===== src/rtl/gray_codec_if.sv =====
// Handshake bundle for gray_codec: producer-side input channel and consumer-side output channel.
// The slave modport is the converter; the master modport is whoever drives and drains it.
interface gray_codec_if #(
    parameter int WIDTH = 4
);
    logic             in_valid;
    logic             in_ready;
    logic             in_dir;
    logic [WIDTH-1:0] in_data;
    logic             out_valid;
    logic             out_ready;
    logic [WIDTH-1:0] out_data;
    logic             out_dir;
    logic             adj_err;

    modport master (
        output in_valid, in_dir, in_data, out_ready,
        input  in_ready, out_valid, out_data, out_dir, adj_err
    );

    modport slave (
        input  in_valid, in_dir, in_data, out_ready,
        output in_ready, out_valid, out_data, out_dir, adj_err
    );
endinterface


===== src/rtl/gray_codec.sv =====
// Bidirectional binary/Gray converter with a 2-entry output buffer and a
// Gray-sequence adjacency checker on the Gray->binary direction.
module gray_codec #(
    parameter int WIDTH = 4
) (
    input  logic          clk,
    input  logic          rst_n,
    input  logic          clr,
    gray_codec_if.slave   bus
);
    typedef enum logic [1:0] {
        ST_EMPTY = 2'd0,
        ST_ONE   = 2'd1,
        ST_FULL  = 2'd2
    } fifo_state_t;

    fifo_state_t      r_state;
    logic [WIDTH-1:0] r_mem_data [2];
    logic             r_mem_dir  [2];
    logic             r_mem_err  [2];
    logic             r_wr_ptr;
    logic             r_rd_ptr;
    logic [WIDTH-1:0] r_hist;
    logic             r_hist_vld;

    logic [WIDTH-1:0] w_b2g;
    logic [WIDTH-1:0] w_g2b;
    logic [WIDTH-1:0] w_conv;
    logic [WIDTH-1:0] w_diff;
    logic             w_one_bit;
    logic             w_adj_err;
    logic             w_push;
    logic             w_pop;

    assign w_b2g = bus.in_data ^ (bus.in_data >> 1);

    // Each binary bit is the XOR of all Gray bits at and above it.
    genvar gi;
    generate
        for (gi = 0; gi < WIDTH; gi++) begin : g_g2b
            assign w_g2b[gi] = ^(bus.in_data >> gi);
        end
    endgenerate

    assign w_conv = bus.in_dir ? w_g2b : w_b2g;

    // Exactly one bit differs when diff is nonzero and a power of two.
    assign w_diff    = bus.in_data ^ r_hist;
    assign w_one_bit = (w_diff != '0) && ((w_diff & (w_diff - WIDTH'(1))) == '0);
    assign w_adj_err = bus.in_dir && r_hist_vld && !clr && !w_one_bit;

    assign bus.in_ready  = (r_state != ST_FULL);
    assign bus.out_valid = (r_state != ST_EMPTY);
    assign bus.out_data  = r_mem_data[r_rd_ptr];
    assign bus.out_dir   = r_mem_dir[r_rd_ptr];
    assign bus.adj_err   = r_mem_err[r_rd_ptr];

    assign w_push = bus.in_valid && bus.in_ready;
    assign w_pop  = bus.out_valid && bus.out_ready;

    always_ff @(posedge clk) begin
        if (!rst_n) begin
            r_state    <= ST_EMPTY;
            r_wr_ptr   <= 1'b0;
            r_rd_ptr   <= 1'b0;
            r_hist     <= '0;
            r_hist_vld <= 1'b0;
            for (int i = 0; i < 2; i++) begin
                r_mem_data[i] <= '0;
                r_mem_dir[i]  <= 1'b0;
                r_mem_err[i]  <= 1'b0;
            end
        end else begin
            if (w_push) begin
                r_mem_data[r_wr_ptr] <= w_conv;
                r_mem_dir[r_wr_ptr]  <= bus.in_dir;
                r_mem_err[r_wr_ptr]  <= w_adj_err;
                r_wr_ptr             <= ~r_wr_ptr;
            end
            if (w_pop) begin
                r_rd_ptr <= ~r_rd_ptr;
            end

            case (r_state)
                ST_EMPTY: if (w_push) r_state <= ST_ONE;
                ST_ONE: begin
                    if (w_push && !w_pop)      r_state <= ST_FULL;
                    else if (!w_push && w_pop) r_state <= ST_EMPTY;
                end
                ST_FULL:  if (w_pop) r_state <= ST_ONE;
                default:  r_state <= ST_EMPTY;
            endcase

            // A Gray transfer in the same cycle as clr becomes the fresh history.
            if (w_push && bus.in_dir) begin
                r_hist     <= bus.in_data;
                r_hist_vld <= 1'b1;
            end else if (clr) begin
                r_hist_vld <= 1'b0;
            end
        end
    end
endmodule


===== src/flat_wrapper.sv =====
// flat-port wrapper written by rule: the top's interface ports become plain ports
module gray_codec_flat 
#(
    parameter int WIDTH = 4
)
  (clk, rst_n, clr, bus_in_valid, bus_in_dir, bus_in_data, bus_out_ready, bus_in_ready, bus_out_valid, bus_out_data, bus_out_dir, bus_adj_err);
  gray_codec_if #(.WIDTH(WIDTH)) bus_i ();
  input  logic clk;
  input  logic rst_n;
  input  logic clr;
  input wire logic [$bits(bus_i.in_valid)-1:0] bus_in_valid;
  input wire logic [$bits(bus_i.in_dir)-1:0] bus_in_dir;
  input wire logic [$bits(bus_i.in_data)-1:0] bus_in_data;
  input wire logic [$bits(bus_i.out_ready)-1:0] bus_out_ready;
  output wire logic [$bits(bus_i.in_ready)-1:0] bus_in_ready;
  output wire logic [$bits(bus_i.out_valid)-1:0] bus_out_valid;
  output wire logic [$bits(bus_i.out_data)-1:0] bus_out_data;
  output wire logic [$bits(bus_i.out_dir)-1:0] bus_out_dir;
  output wire logic [$bits(bus_i.adj_err)-1:0] bus_adj_err;
  assign bus_i.in_valid = bus_in_valid;
  assign bus_i.in_dir = bus_in_dir;
  assign bus_i.in_data = bus_in_data;
  assign bus_i.out_ready = bus_out_ready;
  assign bus_in_ready = bus_i.in_ready;
  assign bus_out_valid = bus_i.out_valid;
  assign bus_out_data = bus_i.out_data;
  assign bus_out_dir = bus_i.out_dir;
  assign bus_adj_err = bus_i.adj_err;
  gray_codec #(.WIDTH(WIDTH)) u_core (.clk(clk), .rst_n(rst_n), .clr(clr), .bus(bus_i));
endmodule

===== config.mk =====
export PLATFORM = asap7
export DESIGN_NAME = gray_codec_flat
export DESIGN_NICKNAME = d
export VERILOG_FILES = /design/src/rtl/gray_codec_if.sv /design/src/rtl/gray_codec.sv /design/src/flat_wrapper.sv
export SDC_FILE = /design/constraint.sdc
export NUM_CORES = 1
export LEC_CHECK = 0
export BUFFER_PORTS_ARGS = -buffer_cell BUFx2_ASAP7_75t_R
export CAP_MARGIN = 40
export CORE_MARGIN = 1
export CORE_UTILIZATION = 47
export CORNER = BC
export CTS_BUF_LIST = BUFx2_ASAP7_75t_R
export CTS_CLUSTER_DIAMETER = 15
export DETAILED_ROUTE_END_ITERATION = 7
export PLACE_DENSITY = 0.72
export SLEW_MARGIN = 10
export SYNTH_ARGS = -nofsm -noshare
export SYNTH_HDL_FRONTEND = slang
export SYNTH_SLANG_ARGS = --single-unit

===== constraint.sdc =====
# times in ps, capacitances in fF
create_clock -name clk -period 350 [get_ports clk]
set_input_delay 35 -clock clk [delete_from_list [all_inputs] [get_ports clk]]
set_output_delay 35 -clock clk [all_outputs]
set_load 2 [all_outputs]

* Word level (Yosys, flattened, before mapping)
Memories as Yosys holds them, arrays and structs flattened. A register that Yosys moved wholly into a read port is not among the register bits. Cells that the tools add are included.
Cells by class: add/subtract/negate cells 1, $mul 0, div/mod/pow operators 0, magnitude comparators 0, equal/unequal tests 6, shifts and indexed selects 0, mux-type cells 27, bitwise operators 5, reductions and logical operators 26
Operator list (number):
- two-way mux 1 bit | 20
- parity 4 bit | 4
- logical AND 1 bit | 9
- two-way mux 2 bit | 4
- two-way mux 4 bit | 2
- case mux 2 bit (3 select lines) | 1
- AND 4 bit | 1
- logical NOT 1 bit | 4
- logical NOT 4 bit | 1
- != test 2 x 1 -> 1 bit, second input constant | 2
- nonzero test 2 bit | 2
- nonzero test 4 bit | 1
- OR reduction 4 bit | 1
- subtractor 4 x 1 -> 4 bit, second input constant | 1
- bitwise XOR 4 x 3 -> 4 bit | 1
- bitwise XOR 4 bit | 1
- != test 3 x 1 -> 1 bit, second input constant | 1
- AND reduction 3 bit | 1
- equality test 2 x 1 -> 1 bit, second input constant | 1
- equality test 2 bit, second input constant | 1
- logical NOT 2 bit | 1
- != test 2 bit, second input constant | 1
- inverter 1 bit | 2
- OR reduction 1 bit | 2
Storage, ports and cells: bits in registers 9, bits in latches 0, bits in writable memories 12, bits in read-only memories 0, input bits 10, memories 3
Memory list:
- u_core.r_mem_data | depth 2, bits a word 4, rd ports 1, clocked after Yosys merged registers in 1, write ports 2, line gray_codec.sv:18 | logic [WIDTH-1:0] r_mem_data [2];
- u_core.r_mem_dir | depth 2, bits a word 1, rd ports 1, clocked after Yosys merged registers in 1, write ports 2, line gray_codec.sv:19 | logic r_mem_dir [2];
- u_core.r_mem_err | depth 2, bits a word 1, rd ports 1, clocked after Yosys merged registers in 1, write ports 2, line gray_codec.sv:20 | logic r_mem_err [2];

* Depth between registers and ports, before layout
Gate-level depths: netlist of the first run.
word-level depth 8, depth in mapped cells 5

* Least setup slack after synthesis of the first run
No wires, ideal clock.
path kind register to register, from register u_core.r_state[1], to memory u_core.r_mem_err[0], library setup time 9.2 ps, arrival time 130.9 ps, path slack 210.0 ps, cell stages (with the launch flop) 5, buffers on the path 0, cell sequence DFFHQNx1 -> INVx2 -> AO21x1 -> OA21x2 -> AO32x1
RTL lines:
- from (decl) | line gray_codec.sv:17 | fifo_state_t r_state;
- from (signal assigned) | line gray_codec.sv:63 | r_state <= ST_EMPTY;
- from (signal assigned) | line gray_codec.sv:85 | ST_EMPTY: if (w_push) r_state <= ST_ONE;
- from (signal assigned) | line gray_codec.sv:87 | if (w_push && !w_pop) r_state <= ST_FULL;
- to (decl) | line gray_codec.sv:20

==> impl_metrics.py, run 1 <==
metrics = {
    "yosys": {
        "avgSynthCellArea_um2": 0.135,
        "yosysMostFrequentCell": "DFFHQNx1",
        "syn_area_um2": 16.7,
        "async_flop_share_pct": 0,
        "synthDistinctLibCells": 23,
        "synth_top_area_cell": "DFFHQNx1",
        "ys.flop_type": "DFFHQNx1",
        "synth_fp_nets": 134,
        "yosysWarnings": 1,
        "synth_top_area_share_pct": 38.4,
        "synth_cells": 124,
        "seq_area_frac_synth_pct": 38.4,
        "synth_area_leaders": "DFFHQNx1 38%, OA211x2 7.7%, NAND2x1 7.3%",
        "ys_ff_latch": 22,
        "synth_common_cells": "22 x DFFHQNx1, 16 x INVx1, 14 x NAND2x1, 11 x OA211x2, 9 x OA21x2",
    },
    "job": {
        "maxCapViolCount": 0,
    },
    "timing": {
        "fin_crit_sh_pct": 56.0,
        "fmaxAchievable_mhz": 5110,
        "fin_hold_ws_ps": 17.0,
        "hold_viol": 0,
        "setup_violations": 0,
        "relSlewSlack_pct": 75.9,
        "finalMaxSlewViolations": 0,
        "rsz0062_at_grt": "no",
        "fin_crit_ps": 196,
        "worst_pin_slew_ps": 77.2,
        "fin_ws_ps": 154,
        "final.setup.tns_ps": 0,
        "skew_ps": 3.83,
    },
    "cts": {
        "clk-insertion-delay-late_ps": 36,
        "cts_resized": 0,
        "cts_setup_buffers": 0,
        "numCtsBuffers": 3,
        "ctsHoldBuffers": 0,
        "cts_tree": "done",
        "clock_path_buffers": 2,
        "cts_root_buf": "BUFx2",
        "path_clk_slew_ps": 30,
        "htree_levels": 1,
        "cts.sinks": 22,
    },
    "worst_setup_path": {
        "rrSetupSlack_ps": 201,
        "ff2ff_path_depth": 4,
        "worst-setup-path-type": "reg -> out",
        "critical_path_peak_fanout": 12,
        "cp-end-kind": "primary output",
        "start_kind": "flop",
        "cp.arrival_ps": 161,
        "r2r-end": "u_core.r_mem_data[0][0]$_SDFFCE_PN0P_",
        "worstPathRequired_ps": 315,
        "reg2reg_from": "u_core.r_state[1]$_SDFFE_PN0P_",
    },
    "min_path": {
        "min_from": "bus_in_dir",
        "min_to": "u_core.r_mem_dir[1]$_DFF_P_",
        "hold_path_depth": 2,
        "hold_path.class": "in -> reg",
    },
    "route": {
        "vias": 1053,
        "first_pass_iters": 3,
        "drc": 0,
        "ant_nets": 0,
        "routed_wl_um": 254,
        "viasPerCell": 5.75,
        "wire_per_inst_um": 1.39,
        "dr.first_iter.drc_count": 32,
    },
    "global_routing": {
        "grt_pass1_wl_um": 431,
        "overflow": 0,
        "grt_max_degree": 20,
        "grt_pass1_vias": 1033,
        "grtUsageTotal_pct": 5.44,
    },
    "layout": {
        "drive_gt1_share_pct": 41.8,
        "antennaDiodeCount": 0,
        "final_util_pct": 57.4,
        "syn_to_final_growth_pct": 14.7,
        "fin_nets": 152,
    },
    "floorplanning": {
        "io_pins": 18,
        "row_count": 21,
        "die_x_um": 7.96,
        "die_h_um": 7.96,
        "dieArea_um2": 63.3,
        "start_util_pct": 50.0,
        "core_region_area_um2": 33.4,
    },
    "run_status": {
        "status": "finished clean",
    },
    "placement": {
        "post-place-ws_ps": 196,
        "finalWeightedCongestion": 0.474,
        "dp.final_hpwl_um": 203,
        "io_buffers": 17,
    },
    "power_and_ir_drop": {
        "p_int_uw": 147,
        "p_sw_share_pct": 29.2,
        "power_frac_comb_pct": 25.6,
        "power.switching_uw": 60.7,
        "vdd_drop_max_v": 0.00496,
        "pwr-share-seq_pct": 53.1,
        "leakage_nw": 11.8,
        "power_density_nw_per_um2": 10800,
        "clockPowerShare_pct": 21.3,
    },
}
state kept, by name, indices dropped and copies added (netlist names), named ones only:
register	cells
u_core.r_hist	4
u_core.r_wr_ptr	1
u_core.r_mem_dir	2
u_core.r_rd_ptr	1
u_core.r_mem_data	8
u_core.r_state	2
u_core.r_mem_err	2
u_core.r_hist_vld	1
how the worst max path moves through the flow:
stage,start,end,slack (ps),depth (start not counted)
3_5_place_dp,bus_in_data[3],u_core.r_mem_err[0]$_DFF_P_,196,5
6_report,flop,bus_out_data[0],154,3
3_3_place_gp,bus_in_data[3],u_core.r_mem_err[0]$_DFF_P_,197,5
2_1_floorplan,u_core.r_state[1]$_SDFFE_PN0P_,u_core.r_mem_err[0]$_DFF_P_,210,4
5_1_grt,flop,bus_out_data[0],148,3
4_1_cts,flop,bus_out_data[0],153,3
final cells by class:
cell class / instances / area, um2
flip-flops and latches: 22 / 6.42
multi-input cells: 81 / 9.21
inverters: 17 / 0.758
fillers: 188 / 14.2
clock buffers: 3 / 0.219
clock inverters: 1 / 0.0729
repair buffers: 17 / 1.24
well taps: 42 / 1.22
per-layer routing:
layer / track usage, % / share of wire, % / vias up / routed length, um
M3: 10.8 / 47 / 47 / 119
M1: - / - / 444 / -
M2: 12.2 / 41 / 551 / 103
M4: 1.37 / 7.9 / 11 / 20
M6: 0 / 0 / 0 / 0
M7: 0 / 0 / - / 0
M5: 2.20 / 3.9 / 0 / 10
cells in the final DEF (no fill, tap or decap), drive strengths merged:
master,instances
DFFHQN,22
BUF,20
INV,18
NAND2,14
OA211,11
OA21,9
XNOR2,9
AO21,8
AO22,6
AND2,6
AND3,4
XOR2,4
OR3,3
AOI21,2
NOR2,1
AO32,1
AO31,1
AO211,1
OAI21,1
cells by family (layout without fill, tap and decap cells):
group                     Yosys count  count (layout)  share of synthesized area (%)
AOI/OAI and AO/OA                  40              40                           27.7
and+or+nand+nor                    28              28                           14.7
DFF                                22              22                           38.4
buffers and inverters              21              38                           6.38
xor gates and xnor gates           13              13                           12.8
worst max-delay path, stage by stage (launching register included):
cell and delay, ps:
DFFHQNx1 69, NAND2x1 21, OA21x2 18, BUFx2 15
power by group through the flow:
stage | Clock (mW) | Sequential (mW) | Combinational (mW)
floorplan | 0 | 0.111 | 0.0455
global placement | 0 | 0.114 | 0.0528
detailed placement | 0 | 0.114 | 0.0534
CTS | 0.0454 | 0.110 | 0.0535
global route | 0.0478 | 0.111 | 0.0555
finish | 0.0443 | 0.110 | 0.0531
per-stage QoR:
stage,power (mW),cell area [um2],cells
6_report,0.208,19.1,183
5_1_grt,0.214,19.1,183
4_1_cts,0.209,19.1,183
3_5_place_dp,0.167,18.9,179
3_3_place_gp,0.167,18.9,179
2_1_floorplan,0.156,16.7,124
No activity file was read; power rests on OpenSTA's default activity.
==> run 2: changes to the inputs <==
PLACE_DENSITY = 0.74   (was 0.72)
clock period = 180 ps   (was 350 ps; I/O delays follow)
==> run 2 against run 1 <==
Sequential power is 95% higher. Via count is the same. Design area down 0.30%. Core utilization fell by 0.17 points. Non-clock buffer count is the same. Global-route usage down 0.088 points.
==> impl_metrics.py, run 2 (synthesis results as in run 1) <==
metrics = {
    "worst_setup_path": {
        "cp.arrival_ps": 149,
        "worstPathRequired_ps": 162,
        "worstPathCellList": "NAND2x1 > OA21x2 > BUFx2",
        "worst-setup-path-type": "reg -> out",
        "slowest_stage": "DFFHQNx2",
        "ff2ff_path_depth": 4,
        "max_stage_delay_ps": 64,
        "start_kind": "flop",
        "cp-end-kind": "primary output",
        "critical_path_peak_fanout": 12,
    },
    "power_and_ir_drop": {
        "finalPower_uw": 392,
        "leakage_nw": 11.8,
        "power_density_nw_per_um2": 20500,
        "vdd_drop_max_v": 0.0107,
    },
    "layout": {
        "mostFrequentLayoutCell": "DFFHQNx1",
        "fin_area_um2": 19.1,
        "fin_nets": 152,
        "drive_gt1_share_pct": 42.1,
        "reg.largest.list": "u_core.r_mem_data x8, u_core.r_hist x4",
        "antennaDiodeCount": 0,
        "finalNonFillerCells": 182,
        "layout_common_cells": "21 x DFFHQNx1, 20 x BUFx2, 16 x INVx1",
        "largest_register_ffs": 8,
        "syn_to_final_growth_pct": 14.3,
        "regMostFlops": "u_core.r_mem_data",
    },
    "timing": {
        "final.setup.tns_ps": 0,
        "skew_ps": 2.40,
        "fin_hold_ws_ps": 3.73,
        "fin_crit_sh_pct": 92.7,
        "hold_viol": 0,
        "fin_crit_ps": 167,
        "fmaxAchievable_mhz": 5990,
        "relSlewSlack_pct": 84.0,
        "rsz0062_at_grt": "no",
        "worst_pin_slew_ps": 51.2,
        "finalMaxSlewViolations": 0,
        "setup_violations": 0,
    },
    "cts": {
        "cts_tree": "done",
        "cts_root_buf": "BUFx2",
        "clk-insertion-delay-late_ps": 34,
        "htree_levels": 1,
        "path_clk_slew_ps": 25,
        "clock_path_buffers": 2,
        "cts.sinks": 22,
        "numCtsBuffers": 3,
    },
    "placement": {
        "dp.final_hpwl_um": 199,
        "io_buffers": 17,
        "dpl_cell_area_um2": 18.9,
        "finalWeightedCongestion": 0.468,
        "dp_cells": 179,
    },
    "global_routing": {
        "grtUsageTotal_pct": 5.35,
        "grt_max_degree": 20,
        "grt_pass1_vias": 1013,
        "overflow": 0,
        "grt_pass1_wl_um": 425,
    },
    "min_path": {
        "hold_path.class": "in -> reg",
        "hold_path_depth": 2,
    },
    "route": {
        "wire_per_inst_um": 1.34,
        "ant_nets": 0,
        "drt-m2-wl_um": 94,
        "vias": 1053,
        "wl_m4_um": 24,
        "drc": 0,
        "dr.first_iter.drc_count": 52,
        "viasPerCell": 5.79,
        "m3_length_um": 115,
        "routed_wl_um": 243,
        "first_pass_iters": 3,
    },
    "job": {
        "maxCapViolCount": 0,
    },
    "floorplanning": {
        "dieArea_um2": 63.3,
        "io_pins": 18,
        "die_h_um": 7.96,
        "start_util_pct": 50.0,
        "row_count": 21,
        "die_x_um": 7.96,
        "core_region_area_um2": 33.4,
    },
    "run_status": {
        "status": "finished clean",
    },
}
run 2: cell types whose count changed in the layout (fill, tap and decap cells not counted), sizes merged:
cell | before | now
INV | 18 | 17
run 2: worst max-delay path, delay by kind of cell, from the launching register on:
family | cells | cell delay, ps
DFF | 1 | 64
AOI/OAI and AO/OA | 1 | 17
and+or+nand+nor | 1 | 18
buffers and inverters | 1 | 15
run 2: path summary, 6_finish.rpt:
kind	slack, ps	to	from
min reg2reg	47	u_core.r_mem_err[0]$_DFF_P_	u_core.r_mem_err[0]$_DFF_P_
min	4	u_core.r_mem_dir[0]$_DFF_P_	bus_in_dir
max reg2reg	35	u_core.r_mem_data[0][0]$_SDFFCE_PN0P_	u_core.r_state[1]$_SDFFE_PN0P_
max	13	bus_out_dir	flop
run 2: final cells by class:
type	instances	area, um2
multi-input cells	81	9.21
inverters	17	0.758
well taps	42	1.22
repair buffers	17	1.24
fillers	174	14.3
flip-flops and latches	22	6.43
clock buffers	3	0.219
run 2: per-stage QoR:
step | setup WS [ps] | utilization (%)
6_report | 13.1 | 57.2
5_1_grt | 8.90 | 57.2
4_1_cts | 2.80 | 57.1
3_5_place_dp | 32.8 | 56.5
3_3_place_gp | 35.3 | 56.5
2_1_floorplan | 40.0 | -
run 2: what timing repair did:
item,CTS,global route
setup buffers,0,0
setup endpoints to repair,0,2
hold buffers,0,0
gates resized for setup,0,1
run 2: metal layers:
metal	global-route usage, %	share of wire (%)	vias to the layer above
M1	-	-	444
M2	12.3	39	555
M3	10.2	47	43
M4	1.78	9.9	11
M5	1.98	3.3	0
M6	0	0	0
M7	0	0	-
run 2: report_power, final:
part / switching (mW) / leakage, nW / total, mW / internal [mW]
Sequential: 0.0139 / 3.63 / 0.215 / 0.201
Combinational: 0.0436 / 8.08 / 0.103 / 0.0591
Clock: 0.0518 / 0.130 / 0.0747 / 0.0229
Total: 0.109 / 11.8 / 0.392 / 0.283
==> run 3: changes to the inputs <==
--- a/config.mk
+++ b/config.mk
@@ -9,10 +9,10 @@
 export CAP_MARGIN = 40
 export CORE_MARGIN = 1
-export CORE_UTILIZATION = 47
+export CORE_UTILIZATION = 53
 export CORNER = BC
 export CTS_BUF_LIST = BUFx2_ASAP7_75t_R
-export CTS_CLUSTER_DIAMETER = 15
+export CTS_CLUSTER_DIAMETER = 20
 export DETAILED_ROUTE_END_ITERATION = 7
-export PLACE_DENSITY = 0.74
+export PLACE_DENSITY = 0.82
 export SLEW_MARGIN = 10
 export SYNTH_ARGS = -nofsm -noshare
==> constraint.sdc (replaced) <==
# times in ps, capacitances in fF
create_clock -name clk -period 180 [get_ports clk]
set_input_delay 9 -clock clk [delete_from_list [all_inputs] [get_ports clk]]
set_output_delay 9 -clock clk [all_outputs]
set_load 2 [all_outputs]
==> run 3 against run 2 <==
Clock-buffer cell count unchanged. Clock skew decreased by 0.36 ps. Largest cell class unchanged. Routed wire length increased by 5.3%.
==> impl_metrics.py, run 3 (synthesis results as in run 1) <==
metrics = {
    "run_status": {
        "status": "finished clean",
    },
    "placement": {
        "dp.final_hpwl_um": 202,
        "dp_cells": 177,
        "io_buffers": 17,
        "finalWeightedCongestion": 0.475,
        "post-place-ws_ps": 29.7,
    },
    "layout": {
        "layout_common_cells": "26 x BUFx2, 22 x DFFHQNx1, 16 x INVx1",
        "mostFrequentLayoutCell": "BUFx2",
        "final_util_pct": 65.0,
        "nFillCells": 156,
        "multi_input_area_um2": 9.21,
        "finalNonFillerCells": 187,
        "reg.largest.list": "u_core.r_mem_data x8, u_core.r_hist x4",
        "fin_nets": 158,
        "antennaDiodeCount": 0,
        "regMostFlops": "u_core.r_mem_data",
        "syn_to_final_growth_pct": 16.9,
        "ff_latch_area_um2": 6.42,
        "largest_register_ffs": 8,
        "drive_gt1_share_pct": 44.2,
    },
    "cts": {
        "cts_tree": "done",
        "numCtsBuffers": 3,
        "clock_path_buffers": 2,
        "ctsHoldBuffers": 6,
        "clk-insertion-delay-late_ps": 34,
        "cts_root_buf": "BUFx2",
        "cts.sinks": 22,
        "htree_levels": 1,
        "cts_setup_buffers": 0,
        "cts_resized": 0,
        "path_clk_slew_ps": 27,
    },
    "floorplanning": {
        "row_count": 20,
        "start_util_pct": 55.6,
        "io_pins": 18,
        "dieArea_um2": 57.9,
        "die_h_um": 7.61,
        "die_x_um": 7.61,
        "core_region_area_um2": 30.0,
    },
    "timing": {
        "skew_ps": 2.04,
        "fin_ws_ps": 13.0,
        "rsz0062_at_grt": "no",
        "fin_hold_ws_ps": 1.24,
        "hold_viol": 0,
        "fin_crit_ps": 167,
        "worst_pin_slew_ps": 76.8,
        "fin_crit_sh_pct": 92.8,
        "fmaxAchievable_mhz": 5990,
        "final.setup.tns_ps": 0,
        "setup_violations": 0,
        "relSlewSlack_pct": 76.0,
        "finalMaxSlewViolations": 0,
    },
    "worst_setup_path": {
        "worst-path-buf-inv": 1,
        "cp-end-kind": "primary output",
        "cp.depth": 3,
        "ff2ff_path_depth": 4,
        "slowest_stage": "DFFHQNx1",
        "start_kind": "flop",
        "worst-setup-path-type": "reg -> out",
        "critical_path_peak_fanout": 12,
        "max_stage_delay_ps": 69,
        "worstPathCellList": "NAND2x1 > OA21x2 > BUFx2",
        "worstPathRequired_ps": 171,
        "crit_family": "flip-flops",
        "cp.arrival_ps": 158,
    },
    "power_and_ir_drop": {
        "leakage_nw": 12.1,
        "pwr-share-seq_pct": 53.4,
        "vdd_drop_max_v": 0.0105,
        "p_sw_share_pct": 28.7,
        "clockPowerShare_pct": 20.2,
        "power_frac_comb_pct": 26.4,
        "power.switching_uw": 115,
        "power_density_nw_per_um2": 20600,
        "p_int_uw": 287,
    },
    "route": {
        "drc": 0,
        "routed_wl_um": 256,
        "ant_nets": 0,
        "dr.first_iter.drc_count": 28,
        "first_pass_iters": 4,
        "vias": 1083,
        "wire_per_inst_um": 1.37,
        "viasPerCell": 5.79,
    },
    "global_routing": {
        "grtUsageTotal_pct": 5.59,
        "overflow": 0,
        "grt_pass1_vias": 1027,
        "grt_pass1_wl_um": 428,
        "grt_max_degree": 20,
    },
    "min_path": {
        "hold_path_depth": 2,
        "hold_path.class": "in -> reg",
    },
    "job": {
        "maxCapViolCount": 0,
    },
}
==> run 3: power groups by stage <==
| stage | sequential (mW) | combinational [mW] | clock [mW] |
|---|---|---|---|
| after global placement | 0.221 | 0.102 | 0 |
| after detailed placement | 0.222 | 0.104 | 0 |
| after global routing | 0.216 | 0.111 | 0.0866 |
| after floorplan | 0.215 | 0.0885 | 0 |
| final | 0.214 | 0.106 | 0.0813 |
| after CTS | 0.215 | 0.107 | 0.0817 |
==> run 3: layout make-up <==
| class | count | area share [%] |
|---|---|---|
| Clock buffer | 3 | 1.12 |
| Clock inverter | 1 | 0.299 |
| Inverter | 17 | 3.89 |
| Multi-Input combinational cell | 81 | 47.2 |
| Sequential cell | 22 | 32.9 |
| Tap cell | 40 | 5.98 |
| Timing Repair Buffer | 23 | 8.59 |
==> run 3: final timing paths <==
kind	slack [ps]	endpoint	from
min	1	u_core.r_state[1]$_SDFFE_PN0P_	rst_n
max	13	bus_out_data[0]	flop
min reg2reg	47	u_core.r_mem_err[0]$_DFF_P_	u_core.r_mem_err[0]$_DFF_P_
max reg2reg	32	u_core.r_mem_err[0]$_DFF_P_	u_core.r_state[1]$_SDFFE_PN0P_
==> run 3: layer usage <==
layer	GRT usage (%)	vias up	routed length [um]
M1	-	456	-
M2	12.5	579	111
M3	11.0	38	117
M4	1.91	10	19
M5	2.02	0	8
M6	0	0	0
M7	0	-	0
==> run 3: per-stage QoR <==
step / cell area (um2) / power (mW)
finish: 19.5 / 0.402
global route: 19.5 / 0.413
CTS: 19.5 / 0.403
detailed placement: 18.8 / 0.325
global placement: 18.8 / 0.324
floorplan: 16.7 / 0.304
